`src/rtl/mest_pro_pkg.sv`:
```
// mest_pro_pkg: shared types for the mest_pro result buffer
package mest_pro_pkg;
    localparam int RB_DATA_WIDTH = 8;
    typedef enum logic [1:0] {RB_IDLE, RB_RUN, RB_FLUSH, RB_DONE} rb_state_t;
    typedef struct packed {
        logic                     zero;
        logic                     carry;
        logic [RB_DATA_WIDTH-1:0] result;
    } rb_entry_t;
endpackage

```
`src/rtl/mest_pro_sync_fifo.sv`:
```
// mest_pro_sync_fifo: first-word-fall-through FIFO with synchronous flush
module mest_pro_sync_fifo #(
    parameter int DEPTH = 16,
    parameter int WIDTH = 10
) (
    input  logic                   clk,
    input  logic                   rst_n,
    input  logic                   flush,
    input  logic                   push,
    input  logic                   pop,
    input  logic [WIDTH-1:0]       din,
    output logic [WIDTH-1:0]       dout,
    output logic                   full,
    output logic                   empty,
    output logic [$clog2(DEPTH):0] level
);
    localparam int AW = $clog2(DEPTH);
    logic [WIDTH-1:0] mem [DEPTH];
    logic [AW:0] wr_ptr, rd_ptr;
    logic do_push, do_pop;
    assign empty   = wr_ptr == rd_ptr;
    assign full    = (wr_ptr[AW-1:0] == rd_ptr[AW-1:0]) && (wr_ptr[AW] != rd_ptr[AW]);
    assign level   = wr_ptr - rd_ptr;
    assign do_pop  = pop & ~empty;
    assign do_push = push & (~full | do_pop);
    assign dout    = empty ? '0 : mem[rd_ptr[AW-1:0]];
    always_ff @(posedge clk or negedge rst_n) begin
        if (!rst_n) begin
            wr_ptr <= '0;
            rd_ptr <= '0;
        end else if (flush) begin
            wr_ptr <= '0;
            rd_ptr <= '0;
        end else begin
            if (do_push) wr_ptr <= wr_ptr + 1'b1;
            if (do_pop)  rd_ptr <= rd_ptr + 1'b1;
        end
    end
    always_ff @(posedge clk) begin
        if (do_push && !flush) mem[wr_ptr[AW-1:0]] <= din;
    end
endmodule

```
`src/rtl/mest_pro_result_buffer.sv`:
```
// mest_pro_result_buffer: captures core results into a FWFT FIFO, drains them, keeps run statistics
module mest_pro_result_buffer
    import mest_pro_pkg::*;
#(
    parameter int DATA_WIDTH = RB_DATA_WIDTH,
    parameter int FIFO_DEPTH = 16,
    parameter int CNT_WIDTH  = 16
) (
    input  logic                          clk,
    input  logic                          i_reset_n,
    input  logic                          i_start,
    input  logic [DATA_WIDTH-1:0]         i_result,
    input  logic                          i_valid_result,
    input  logic                          i_carry,
    input  logic                          i_zero_flag,
    input  logic                          i_all_done,
    output logic [DATA_WIDTH-1:0]         o_data,
    output logic                          o_carry,
    output logic                          o_zero,
    output logic                          o_valid,
    input  logic                          i_ready,
    output logic [$clog2(FIFO_DEPTH):0]   o_level,
    output logic                          o_overflow,
    output logic [CNT_WIDTH-1:0]          o_result_cnt,
    output logic [CNT_WIDTH-1:0]          o_carry_cnt,
    output logic [CNT_WIDTH-1:0]          o_zero_cnt,
    output logic                          o_drained
);
    rb_state_t state;
    rb_entry_t wr_entry, head;
    logic full, empty, pop, push_req, accept, drop;
    assign wr_entry = '{zero: i_zero_flag, carry: i_carry, result: i_result};
    assign o_valid  = ~empty;
    assign o_data   = head.result;
    assign o_carry  = head.carry;
    assign o_zero   = head.zero;
    assign pop      = o_valid & i_ready;
    // RUN includes the cycle i_all_done arrives; a strobe alongside i_start belongs to the old run
    assign push_req = i_valid_result & (state == RB_RUN) & ~i_start;
    assign accept   = push_req & (~full | pop);
    assign drop     = push_req & full & ~pop;
    mest_pro_sync_fifo #(.DEPTH(FIFO_DEPTH), .WIDTH($bits(rb_entry_t))) u_fifo (
        .clk   (clk),
        .rst_n (i_reset_n),
        .flush (i_start),
        .push  (push_req),
        .pop   (pop),
        .din   (wr_entry),
        .dout  (head),
        .full  (full),
        .empty (empty),
        .level (o_level)
    );
    always_ff @(posedge clk or negedge i_reset_n) begin
        if (!i_reset_n) begin
            state        <= RB_IDLE;
            o_drained    <= 1'b0;
            o_overflow   <= 1'b0;
            o_result_cnt <= '0;
            o_carry_cnt  <= '0;
            o_zero_cnt   <= '0;
        end else if (i_start) begin
            state        <= RB_RUN;
            o_drained    <= 1'b0;
            o_overflow   <= 1'b0;
            o_result_cnt <= '0;
            o_carry_cnt  <= '0;
            o_zero_cnt   <= '0;
        end else begin
            if (state == RB_RUN && i_all_done) state <= RB_FLUSH;
            if (state == RB_FLUSH && o_level == '0) begin
                state     <= RB_DONE;
                o_drained <= 1'b1;
            end
            if (drop) o_overflow <= 1'b1;
            if (accept) begin
                o_result_cnt <= o_result_cnt + CNT_WIDTH'(~&o_result_cnt);
                o_carry_cnt  <= o_carry_cnt + CNT_WIDTH'(i_carry && ~&o_carry_cnt);
                o_zero_cnt   <= o_zero_cnt + CNT_WIDTH'(i_zero_flag && ~&o_zero_cnt);
            end
        end
    end
endmodule

```
`config.mk`:
```
export PLATFORM = asap7
export DESIGN_NAME = mest_pro_result_buffer
export DESIGN_NICKNAME = d
export VERILOG_FILES = /design/src/rtl/mest_pro_pkg.sv /design/src/rtl/mest_pro_sync_fifo.sv /design/src/rtl/mest_pro_result_buffer.sv
export SDC_FILE = /design/constraint.sdc
export NUM_CORES = 1
export LEC_CHECK = 0
export ABC_AREA = 1
export BUFFER_PORTS_ARGS = -buffer_cell BUFx2_ASAP7_75t_R
export CAP_MARGIN = 20
export CORE_MARGIN = 1
export CORE_UTILIZATION = 23
export CORNER = BC
export CTS_BUF_LIST = BUFx8_ASAP7_75t_R
export CTS_CLUSTER_SIZE = 28
export DETAILED_ROUTE_END_ITERATION = 6
export GPL_ROUTABILITY_DRIVEN = 0
export GPL_TIMING_DRIVEN = 0
export PLACE_DENSITY = 0.47
export SLEW_MARGIN = 0
export SYNTH_ARGS = -nofsm -noshare
export SYNTH_HDL_FRONTEND = slang
export SYNTH_HIERARCHICAL = 1
export SYNTH_MINIMUM_KEEP_SIZE = 0
export SYNTH_SLANG_ARGS = --single-unit
```
`constraint.sdc`:
```
# times in ps, capacitances in fF
create_clock -name clk -period 320 [get_ports clk]
set_input_delay 16 -clock clk [delete_from_list [all_inputs] [get_ports clk]]
set_output_delay 16 -clock clk [all_outputs]
set_load 10 [all_outputs]
```
==> results list, run 1 <==
- The analysis attributes to cell leakage a power of 145 nW.
- Yosys attributes the largest share of cell area to DFFHQNx1, NAND3x1, DFFASRHQNx1.
- Using the TritonRoute via totals, the vias-per-cell ratio works out to 6.92.
- Number of synthesis warnings: 33
- # setup viols final: 0
* Sum of M4 wire segment lengths after detailed routing: 383 microns
- TritonCTS clock tree: done
* Unrepaired setup endpoints after global routing: true
- Startpoint of the most critical hold path: i_valid_result
- Entering global routing, the biggest net connects 63 pins.
- Dividing the synthesized area by the synthesized cell count gives 0.125 sq um.
* Maximum root-to-sink buffer count: 3
- Wire segments on M3 add up to 2770 microns in the final route.
* Final critical-path required period: 318 ps
* Die Y-Extent: 31.8 microns
* Outcome: finished, final reports clean
* Area of the core: 885 sq um
* Remaining Overflow, GRT: 0
- Summing all non-filler instances in the final layout gives an area of between 200 and 250 sq um.
- The final number of hold-violating endpoints came to 0.
* Synth-to-layout area growth: 14.8%
* Slowest stage cell on the critical path: DFFASRHQNx1
- Detailed placement ended at an HPWL of 4140 microns.
- Number of I/O pins: 82
- The count of final max-slew check failures is 0.
- Final critical-path share of the clock period: around 100%
- Critical Path End Type: flop
- In this run, synthesis produced a sequential element count of 222.
- Commonest non-fill, non-tap cell in the layout: INVx1
* DR pass1 iterations: 4
* Maximum Capacitance Violations: 0
- After technology mapping, the gate count stands at 1,634.
- Setup slack closes at 2.18 ps.
- Crit-path cells: BUFx6f > XOR2x2 > NOR2x2 > AND3x1 > BUFx3 > BUFx6f > INVx4 > AND2x2 > INVx2 > AOI21x1 > NAND2x2 > BUFx12f > BUFx12f > OAI21x1 > NAND2x1
- The via count of the first global-routing pass was 13,300.
- Data arrives at the worst endpoint at 373 ps.
* Capturing point of the worst reg2reg path: u_fifo/mem[0][8]$_DFFE_PP_
- Buffers inserted during clock tree synthesis total 29.
- Crit Path Max Fanout: 12
* Wire length on M2: ~2500 microns
- The top cell type by area accounts for 22.8% of the synthesized area.
- CTS built an H-tree with a depth of 1.
- Clock latency on the worst-skew pair, taken at its later pin, is between 60 and 70 ps.
* Most used DFF post-synth: DFFHQNx1
- Rows: 110
- Data on the critical path is required at its endpoint by 375 ps.
* Critical Path Start Type: flop
- Measured on the finished design, the core utilization comes to between 20% and 30%.
- Cell at the root of the clock tree: BUFx8
- Sequential area share after synthesis: 34.2%
* Register-to-Register Setup Slack: 2 ps
* Number of nets with antenna violations after detailed routing: 0
- Once placement finished, the instance area stood at 221 sq um.
- Total track usage: under 10%
* Worst vdd rail ir drop: 3040 uV
* Port-buffer cells: 72
* Initial standard-cell utilization of the core: 23.1%
- Top library cells by usage in the layout, fill and taps aside: INVx1, NAND2x1, OAI21x1, BUFx2, AO21x1
* Count of nets after finishing: around 1,900
* CTS Sinks: 222
- The floorplan step set the die width to about 32 microns.
- Area enclosed by the die boundary: 1010 sq um
- FF-to-FF path depth: 15
- Largest stage delay on the critical path: 42 ps
- For the pin with the worst max-slew slack, the measured transition is 258 ps.
- Clock slew at reported path FFs: 12 ps
- The repair_antennas step left the layout with diodes totalling 0.
- Netlist area before placement: 205 sq um
* Pwr per Cell Area: ~10,000 nW/um^2
- After detailed routing, the number of remaining DRC violations is 0.
* Share of final-layout standard cells stronger than drive strength 1: between 20% and 30%
- Average detailed-routed wire length per instance: roughly 2.7 microns
- Worst Hold Path EP: o_result_cnt[0]$_DFFE_PN0P_
* Async SR Flop Fraction: around 28%
- The worst hold path belongs to the class input port to flop.
- Clock skew on the completed layout was measured at 4.09 ps.
- Worst reg2reg startpoint: u_fifo/rd_ptr[0]$_DFFE_PN0P_
- The first global-routing pass estimated about 8400 microns of wire.
- Maximum clock frequency: 3150 MHz
- CP Class: flop to flop
- The netlist uses 40 different library cells.
- Violation count after the first detailed-route iteration: 251
- In this run the tightest slew margin relative to its limit is between 10% and 20%.
* Total wire length after detailed routing: 5810 microns
- Timing analysis after detailed placement gives a worst setup slack of -26.0 ps.
* Most area-hungry cell type in the Yosys netlist: DFFHQNx1
* Routed via count: about 15,000
- The worst hold path passes through 4 cells.
-- timing repair --
item | 4_1_cts | 5_1_grt
setup buffers | 11 | 8
resized for setup | 23 | 27
gates cloned | 0 | 2
pin swaps | 11 | 2
setup endpoints to repair | 183 | 174
hold endpoints to repair | 100 | 4
hold buffers | 29 | 2
-- routing by layer --
| layer | share of wire (%) | global-route usage (%) | vias to the layer above |
|---|---|---|---|
| M3 | 48 | 13.6 | 702 |
| M1 | - | - | 5600 |
| M6 | 0 | 0 | 0 |
| M7 | 0 | 0 | - |
| M5 | 2.5 | 1.17 | 0 |
| M2 | 43 | 17.0 | 8464 |
| M4 | 6.6 | 1.18 | 84 |
-- worst max-delay path: cells and delay by family, from the launching register on --
| family | cells | cell delay [ps] |
|---|---|---|
| AND/OR/NAND/NOR | 5 | 79 |
| buffers and inverters | 7 | 116 |
| XOR/XNOR | 1 | 24 |
| AO/OA/AOI/OAI | 2 | 27 |
| flip-flops | 1 | 42 |
-- layout make-up --
class / count / area (sq um)
well taps: 276 / 8.05
repair buffers: 124 / 9.70
flip-flops and latches: 222 / 70.2
clock inverters: 14 / 0.685
tie cells: 62 / 2.71
fillers: 4031 / 650
plain buffers: 123 / 12.2
multi-input cells: 1026 / 113
clock buffers: 39 / 6.82
inverters: 261 / 11.6
-- worst max-delay path by stage --
| stage | from | endpoint |
|---|---|---|
| global route | u_fifo/rd_ptr[1]$_DFFE_PN0P_ | u_fifo/mem[0][0]$_DFFE_PP_ |
| detailed placement | u_fifo/wr_ptr[2]$_DFFE_PN0P_ | u_fifo/mem[12][2]$_DFFE_PP_ |
| floorplan | u_fifo/rd_ptr[0]$_DFFE_PN0P_ | o_drained$_DFFE_PN0P_ |
| global placement | u_fifo/wr_ptr[2]$_DFFE_PN0P_ | u_fifo/mem[12][7]$_DFFE_PP_ |
| finish | u_fifo/rd_ptr[0]$_DFFE_PN0P_ | u_fifo/mem[0][8]$_DFFE_PP_ |
| CTS | u_fifo/wr_ptr[2]$_DFFE_PN0P_ | o_zero_cnt[7]$_DFFE_PN0P_ |
-- through the flow --
step	hold WS (ps)	TNS (ps)	std cells	power [mW]
CTS	1.07	0	2135	2.37
global placement	42.8	-2388	2042	1.39
finish	5.74	0	2147	2.36
floorplan	-0.903	-87.7	1694	1.33
global route	4.55	-95.4	2147	2.43
detailed placement	42.6	-2705	2042	1.39
-- registers in the layout (all words and copies together), names as in the netlist --
register,flops
u_fifo/wr_ptr,5
o_result_cnt,16
o_carry_cnt,16
u_fifo/mem,160
o_drained,1
state,2
o_overflow,1
o_zero_cnt,16
u_fifo/rd_ptr,5
-- cells in the mapped netlist (all sizes together) (3+ instances only) --
cell type / number
FA: 3
DFFASRHQN: 62
AND4: 3
BUF: 123
AND3: 30
AND2: 33
NOR3: 4
AO21: 170
OAI22: 8
AOI211: 3
AOI21: 43
NAND2: 230
XOR2: 6
OR4: 3
AO32: 7
NOR2: 87
DFFHQN: 160
OAI21: 194
NAND3: 170
OA21: 20
OR3: 5
INV: 261
-- power by group --
group	switching, mW	internal, mW
clock network	0.413	0.558
logic	0.254	0.134
registers	0.0201	0.979
total	0.687	1.67
-- logic make-up (layout without fill, tap and decap cells) --
logic type | after synthesis | in the layout | synth area share [%]
adders and majority gates | 3 | 3 | 0.299
DFF | 222 | 222 | 34.2
and+or+nand+nor | 567 | 567 | 31.1
buffers and inverters | 384 | 561 | 10.6
xor gates and xnor gates | 8 | 8 | 0.626
AOI/OAI and AO/OA | 448 | 448 | 23.1
other | 2 | 62 | 0.0427
Note: power is estimated with default switching activity, not from simulation.
==> run 2: changes to the inputs <==
Settings changed: GPL_TIMING_DRIVEN 0 to default, PLACE_DENSITY 0.47 to default, PLACE_DENSITY_LB_ADDON from default to 0.05.
==> results list, run 2 (synthesis gave the netlist of run 1 again) <==
* Commonest non-fill, non-tap cell in the layout: INVx1 (unchanged)
* Area of the core: 885 sq um (unchanged)
* Post-detailed-placement half-perimeter wirelength: 4210 microns (was 4140 microns)
- The leakage power came to 138 nW (was 145 nW).
* Buffers & Inverters on Critical Path: 3 (was 7)
- The CTS tree is done (unchanged).
- Worst reg2reg startpoint: u_fifo/rd_ptr[1]$_DFFE_PN0P_ (was u_fifo/rd_ptr[0]$_DFFE_PN0P_)
- The post-route total power was 2.46 mW (was 2.36 mW).
* Outcome: finished, final reports clean (unchanged)
- Global-route wire length before repair: 8930 microns (was 8400 microns)
- The clock buffer count from CTS came to 34 (was 29).
- FF-to-FF path depth: 11 (was 15)
- The floorplan die area was 1010 sq um (unchanged).
- Critical Path End Type: output pin (was flop)
* Vias in the first global route: 13,100 (was 13,300)
* Largest stage delay on the critical path: 50 ps (was 42 ps)
- The clock transition time at the flip-flop clock pins of the worst setup and hold paths was 12 ps (about the same).
- The number of placed instances, taps included is 1,997 (was 2,042).
- The setup TNS is 0 ps (unchanged).
* NetSw: 717 uW (was 687 uW)
* Setup slack at placement: 32.9 ps (was -26.0 ps)
- Pin count of the biggest net entering global routing: 46 (was 63)
- Crit Path Max Fanout: 45 (was 12)
* Capturing point of the worst reg2reg path: u_fifo/mem[13][4]$_DFFE_PP_ (was u_fifo/mem[0][8]$_DFFE_PP_)
- Pwr per Cell Area: 10,700 nW/um^2 (was 10,000 nW/um^2)
- Int Power: 1.74 mW (was 1.67 mW)
- Unrepaired setup endpoints after global routing: true (unchanged).
* Number of pins exceeding their max-slew limit in the final report: 0 (unchanged)
* Initial standard-cell utilization of the core: 23.1% (unchanged)
- Worst Hold Path EP: o_zero_cnt[0]$_DFFE_PN0P_ (was o_result_cnt[0]$_DFFE_PN0P_)
* Remaining Overflow, GRT: 0 (unchanged)
- The root buffer selected by CTS is BUFx8 (unchanged).
* Worst vdd rail ir drop: 3050 uV (was 3040 uV)
- Number of nets with antenna violations after detailed routing: 0 (unchanged)
* Antenna fix cells: 0 (unchanged)
* Total wire length after detailed routing: 6250 microns (was 5810 microns)
- The share of power burned in the clock network was 44.3% (was 41.2%).
* Cell mode on critical path: AO21x1
* Average detailed-routed wire length per instance: 3.01 microns (was 2.70 microns)
- Flip-flop count of the largest register after layout: 160 (unchanged)
- The share of the cycle needed by the critical path after routing is 98.7% (was 99.3%).
- Actual transition at the worst max-transition pin: 161 ps (was 258 ps)
- The ratio of cells with drive above 1 in the final layout was 17.4% (was 20.4%).
- The standard cell area after detailed placement was 219 sq um (was 221 sq um).
- The number of sinks on the clock net is 222 (unchanged).
- The setup slack on the worst flop-to-flop path is 8 ps (was 2 ps).
- CP Class: flop to output pin (was flop to flop)
- Top Family by Delay on Critical Path: compound AO/OA/AOI/OAI gates (was buffers and inverters)
* Final hold slack: 5.65 ps (was 5.74 ps)
- The number of failing setup endpoints in the final timing report came to 0 (unchanged).
- The relative contribution of combinational cells to total power came to 15.1% (was 16.5%).
- The critical path startpoint category was a flop (unchanged).
* Routed via count: 14,100 (was 14,900)
* Crit-path cells: BUFx10 > BUFx12f > AO21x1 > AO21x1 > AO21x1 > AO21x1 > AOI21x1 > BUFx6f (was BUFx6f > XOR2x2 > NOR2x2 > AND3x1 > BUFx3 > BUFx6f > INVx4 > AND2x2 > INVx2 > AOI21x1 > NAND2x2 > BUFx12f > BUFx12f > OAI21x1 > NAND2x1)
- Number of vias per cell: 6.78 (was 6.92)
- The cell type of the slowest stage on the worst timing path is DFFASRHQNx1 (unchanged).
- Top library cells by usage in the layout, fill and taps aside: INVx1, NAND2x1, OAI21x1, AO21x1, NAND3x1 (was INVx1, NAND2x1, OAI21x1, BUFx2, AO21x1)
- Die Y-Extent: 31.8 microns (unchanged)
* Final Hold Violating Endpoints: 0 (unchanged)
- The clock tree skew after final layout is 2.94 ps (was 4.09 ps).
* Startpoint of the most critical hold path: i_zero_flag (was i_valid_result)
- Final core area utilization: 25.9% (was 26.6%)
* Final critical-path required period: 316 ps (was 318 ps)
* Final Instance Count excl. Fillers: 2,074 (was 2,147)
* Synth-to-layout area growth: 12.1% (was 14.8%)
* Maximum root-to-sink buffer count: 3 (unchanged)
- The detailed-router iteration count before antenna repair is 4 (unchanged).
- The H-tree level count came to 2 (was 1).
- Number of I/O pins: 82 (unchanged)
* Data arrival time of the worst path: 300 ps (was 373 ps)
* Post-route worst setup slack: 4.13 ps (was 2.18 ps)
- The worst max-slew margin expressed relative to the limit came to 49.8% (was 19.3%).
- Floorplan die width: 31.8 microns (unchanged)
* Port-buffer cells: 81 (was 72)
- Rows: 110 (unchanged)
* Total non-filler cell area in the finished layout: 230 sq um (was 235 sq um)
* Detailed-route DRC error count: 0 (unchanged)
* Total M3 wirelength after detailed routing: 3050 microns (was 2770 microns)
- The required arrival time at the worst endpoint was 304 ps (was 375 ps).
* Sequential fraction of design power: 40.6% (was 42.4%)
- Maximum clock frequency: 3170 MHz (was 3150 MHz)
- Total track usage: 7.41% (was 6.80%)
- Maximum Capacitance Violations: 0 (unchanged)
- The number of stages on the worst hold path came to 6 (was 4).
- The number of nets in the final layout came to 1,794 (was 1,868).
- Violation count after the first detailed-route iteration: 191 (was 251)
- Wire length on M2: 2830 microns (was 2510 microns)
- Clock latency on the worst-skew pair: 62 ps (was 66 ps)
- The wire length on M4 is 250 microns (was 383 microns).
* Net Sw Frac: 29.1% (about the same)
- The class of the worst hold path is input port to flop (unchanged).
[run 2: worst max-delay path by stage]
| stage | startpoint | to | cells after the start | slack (ps) |
|---|---|---|---|---|
| after floorplan | u_fifo/rd_ptr[0]$_DFFE_PN0P_ | o_drained$_DFFE_PN0P_ | 10 | -46 |
| after CTS | u_fifo/rd_ptr[0]$_DFFE_PN0P_ | o_carry | 9 | -0.5 |
| after global routing | u_fifo/rd_ptr[0]$_DFFE_PN0P_ | o_carry | 9 | -1 |
| final | u_fifo/rd_ptr[0]$_DFFE_PN0P_ | o_carry | 8 | 4 |
| after detailed placement | u_fifo/rd_ptr[0]$_DFFE_PN0P_ | o_carry | 8 | 33 |
| after global placement | u_fifo/rd_ptr[0]$_DFFE_PN0P_ | o_data[4] | 8 | 32 |
[run 2: repair_timing]
action,CTS,global route
setup endpoints to repair,13,11
hold buffers,12,0
setup buffers,0,5
gates resized for setup,25,20
pin swaps,1,12
endpoints found under the hold margin,57,0
gates cloned,0,1
[run 2: layer usage]
metal,track usage (%),share of wire (%)
M2,18.2,45
M3,15.1,49
M4,1.36,4.0
M5,1.25,2.0
M6,0,0
M7,0,0
[run 2: tightest hold or removal path, stage by stage]
cell and delay [ps]:
BUFx2 12, INVx1 7, NOR3x1 14, NAND2x1 13, NAND2x1 6, AND3x1 11
[run 2: cell type report]
type                            count  area [sq um]
Inverter                          261          11.6
Fill cell                        4139           656
Multi-Input combinational cell   1026           113
Clock inverter                     14         0.685
Sequential cell                   222          70.2
Clock buffer                       45          7.87
Timing Repair Buffer              168          15.3
Tie cell                           62          2.71
Tap cell                          276          8.05
[run 2: power groups by stage]
stage | clock (mW) | sequential, mW | combinational [mW]
CTS | 1.11 | 1.00 | 0.377
detailed placement | 0 | 1.03 | 0.370
floorplan | 0 | 1.02 | 0.302
global placement | 0 | 1.03 | 0.369
finish | 1.09 | 1.00 | 0.372
global route | 1.15 | 1.00 | 0.394
==> run 3: changes to the inputs <==
Settings changed: ABC_CLOCK_PERIOD_IN_PS from default to 320, CELL_PAD_IN_SITES_DETAIL_PLACEMENT from default to 2, CELL_PAD_IN_SITES_GLOBAL_PLACEMENT from default to 2.
==> results list, run 3 (synthesis gave the netlist of run 1 again) <==
- The endpoint arrival time on the critical path was 288 ps (was 300 ps).
- The CTS tree was done (unchanged).
- The leakage power is 142 nW (was 138 nW).
* Pwr per Cell Area: 10,800 nW/um^2 (was 10,700 nW/um^2)
- The maximum number of pins on one net before global-route repair came to 50 (was 46).
- The detailed-router iteration count before antenna repair is 4 (unchanged).
* # setup viols final: 0 (unchanged)
- The share of power burned in the clock network was 44.4% (was 44.3%).
* Actual transition at the worst max-transition pin: 167 ps (was 161 ps)
* Total Negative Setup Slacks: 0 ps (unchanged)
- Floorplan die width: 31.8 microns (unchanged)
- The startpoint of the worst register-to-register path is u_fifo/rd_ptr[0]$_DFFE_PN0P_ (was u_fifo/rd_ptr[1]$_DFFE_PN0P_).
- The end point of the worst hold path was o_zero_cnt[12]$_DFFE_PN0P_ (was o_zero_cnt[0]$_DFFE_PN0P_).
* Die Y-Extent: 31.8 microns (unchanged)
- Largest stage delay on the critical path: 45 ps (was 50 ps)
- The routed wirelength normalized by instance count came to 3.12 microns (was 3.01 microns).
* Total placed instance area: 219 sq um (about the same)
- Outcome: finished, final reports clean (unchanged).
- The relative contribution of combinational cells to total power was 15.7% (was 15.1%).
- Top library cells by usage in the layout, fill and taps aside: INVx1, NAND2x1, OAI21x1, NAND3x1, AO21x1 (was INVx1, NAND2x1, OAI21x1, AO21x1, NAND3x1)
- The ratio of cells with drive above 1 in the final layout was 18.4% (was 17.4%).
- The critical path capture point type is an output pin (unchanged).
* Rows: 110 (unchanged)
* TritonCTS buffer count: 34 (unchanged)
- The cell-internal power is 1.78 mW (was 1.74 mW).
- Register-to-Register Setup Slack: 20 ps (was 8 ps)
* Port-buffer cells: 81 (unchanged)
- The share of the cycle needed by the critical path after routing was 95.1% (was 98.7%).
- The max-capacitance violation count was 0 (unchanged).
- Remaining Overflow, GRT: 0 (unchanged)
- Worst relative slew slack: 47.9% (was 49.8%)
- Buffers & Inverters on Critical Path: 3 (unchanged)
- Crit-path cells: BUFx12 > BUFx12f > AO21x1 > AO21x1 > AOI21x1 > OAI21x1 > AOI21x1 > BUFx6f (was BUFx10 > BUFx12f > AO21x1 > AO21x1 > AO21x1 > AO21x1 > AOI21x1 > BUFx6f).
- The total routing usage reported by global routing came to 7.77% (was 7.41%).
* Total wire length after detailed routing: 6550 microns (was 6250 microns)
- Synth-to-layout area growth: 13.7% (was 12.1%)
* Data required, critical path: 304 ps (about the same)
* Final Hold Violating Endpoints: 0 (unchanged)
- Commonest non-fill, non-tap cell in the layout: INVx1 (unchanged)
* Count of nets after finishing: 1,817 (was 1,794)
* Multi-input gate area in the final layout: 113 sq um (about the same)
- Slowest stage cell on the critical path: DFFASRHQNx1 (unchanged)
- CP Class: flop to output pin (unchanged)
- Antenna fix cells: 0 (unchanged)
- The first-pass GRT wire length was 9320 microns (was 8930 microns).
* Fill cells: 4,611 (was 4,139)
* Vias in the first global route: 14,100 (was 13,100)
- The clock tree skew after final layout came to 2.80 ps (was 2.94 ps).
- Area enclosed by the die boundary: 1010 sq um (unchanged)
- Routed via count: 14,400 (was 14,100)
* Net Sw Frac: 29.0% (was 29.1%)
* Number of vias per cell: 6.85 (was 6.78)
* Worst hold path type: input port to flop (unchanged)
- The initial standard-cell utilization of the core is 23.1% (unchanged).
- The clock transition time at the flip-flop clock pins of the worst setup and hold paths came to 11 ps (was 12 ps).
* Number of pins exceeding their max-slew limit in the final report: 0 (unchanged)
* Worst path depth: 8 (unchanged)
- CTS Sinks: 222 (unchanged)
* NetSw: 727 uW (was 717 uW)
- Area of the core: 885 sq um (unchanged)
- Level count of the clock H-tree: 2 (unchanged)
- Cell at the root of the clock tree: BUFx8 (unchanged)
- The number of stages on the worst hold path is 4 (was 6).
* Worst vdd rail ir drop: 2740 uV (was 3050 uV)
* Violation count after the first detailed-route iteration: 162 (was 191)
- The startpoint of the lowest-slack hold path was i_start (was i_zero_flag).
* Sequential cell area in the final layout: 70.2 sq um (unchanged)
- The number of buffers on the longest clock path was 3 (unchanged).
- The final HPWL from detailed placement came to 4280 microns (was 4210 microns).
- The largest fanout of any net on the critical path came to 49 (was 45).
* Capturing point of the worst reg2reg path: u_fifo/mem[7][7]$_DFFE_PP_ (was u_fifo/mem[13][4]$_DFFE_PP_)
- The final standard cell area without fillers is 233 sq um (was 230 sq um).
* FF-to-FF path depth: 14 (was 11)
* Detailed-route DRC error count: 0 (unchanged)
- Final critical-path required period: 304 ps (was 316 ps)
* Clock latency on the worst-skew pair: 63 ps (was 62 ps)
- The number of placed I/O pins is 82 (unchanged).
- Top Family by Delay on Critical Path: compound AO/OA/AOI/OAI gates (unchanged)
- Flip-flop count of the largest register after layout: 160 (unchanged)
- Critical Path Start Type: flop (unchanged)
* Sequential fraction of design power: 39.9% (was 40.6%)
- The maximum achievable frequency came to 3290 MHz (was 3170 MHz).
- Number of nets with antenna violations after detailed routing: 0 (unchanged)
## run 3: changes by cell type in the layout (fill, tap and decap cells not counted), moves of 2 or more
cell,previous run,this run
BUFx4f,9,3
BUFx3,58,67
BUFx8,45,47
BUFx4,1,3
INVx2,8,5
INVx1,262,265
BUFx6f,13,26
BUFx12f,2,5
BUFx2,83,85
## run 3: final cells by class
cell class	instances	share of cell area, %
tap	276	3.45
clock inverter	13	0.263
multi-input combinational	1026	48.7
inverter	261	4.98
tie	62	1.16
sequential	222	30.1
timing repair buffer	191	7.80
clock buffer	47	3.53
## run 3: worst reg2reg max path: stages, from the launching register on
cell,delay (ps)
DFFASRHQNx1,45
BUFx3,17
BUFx3,15
XOR2x2,24
NOR2x2,11
AND3x4,25
INVx4,6
AND2x2,18
INVx2,12
AOI21x1,18
NAND2x2,24
BUFx6f,23
BUFx6f,20
OAI21x1,20
NAND2x1,13
## run 3: metrics by stage
stage                     power (mW)  util, %  hold slack (ps)  instances  setup slack [ps]
after floorplan                 1.33        -           -0.903       1694             -45.8
after global placement          1.41     24.7             37.7       1997              31.6
after detailed placement        1.41     24.7             36.5       1997              32.8
after CTS                       2.54     26.0            0.720       2077              1.30
after global routing            2.60     26.3             2.35       2098             -1.45
final                           2.51     26.3             7.18       2098              15.6
## run 3: worst max-delay path by stage
stage | slack [ps] | start | endpoint
after global routing | -1 | u_fifo/rd_ptr[0]$_DFFE_PN0P_ | o_carry
after CTS | 1 | u_fifo/rd_ptr[0]$_DFFE_PN0P_ | o_data[2]
after global placement | 32 | u_fifo/rd_ptr[0]$_DFFE_PN0P_ | o_drained$_DFFE_PN0P_
after floorplan | -46 | u_fifo/rd_ptr[0]$_DFFE_PN0P_ | o_drained$_DFFE_PN0P_
after detailed placement | 33 | u_fifo/rd_ptr[0]$_DFFE_PN0P_ | o_data[3]
final | 16 | u_fifo/rd_ptr[0]$_DFFE_PN0P_ | o_data[2]
## run 3: metal layers
metal	part of all wire, %	vias up	routed length (microns)	track usage (%)
M3	48	302	3150	15.8
M7	0	-	0	0
M5	1.8	0	117	1.17
M2	47	8479	3050	19.3
M1	-	5500	-	-
M4	3.5	97	226	1.36
M6	0	0	0	0
## run 3: power by group through the flow
stage	Sequential (mW)	Combinational [mW]	Clock (mW)
after detailed placement	1.03	0.379	0
after global placement	1.03	0.379	0
after floorplan	1.02	0.302	0
after CTS	1.00	0.392	1.14
final	1.00	0.394	1.11
after global routing	1.00	0.416	1.18
## run 3: what timing repair did
item / 4_1_cts / 5_1_grt
setup buffers: 2 / 21
cloned: 2 / 1
pin swaps: 10 / 16
setup endpoints to repair: 12 / 60
endpoints found under the hold margin: 81 / 0
resized for setup: 37 / 25
hold buffers: 16 / 0
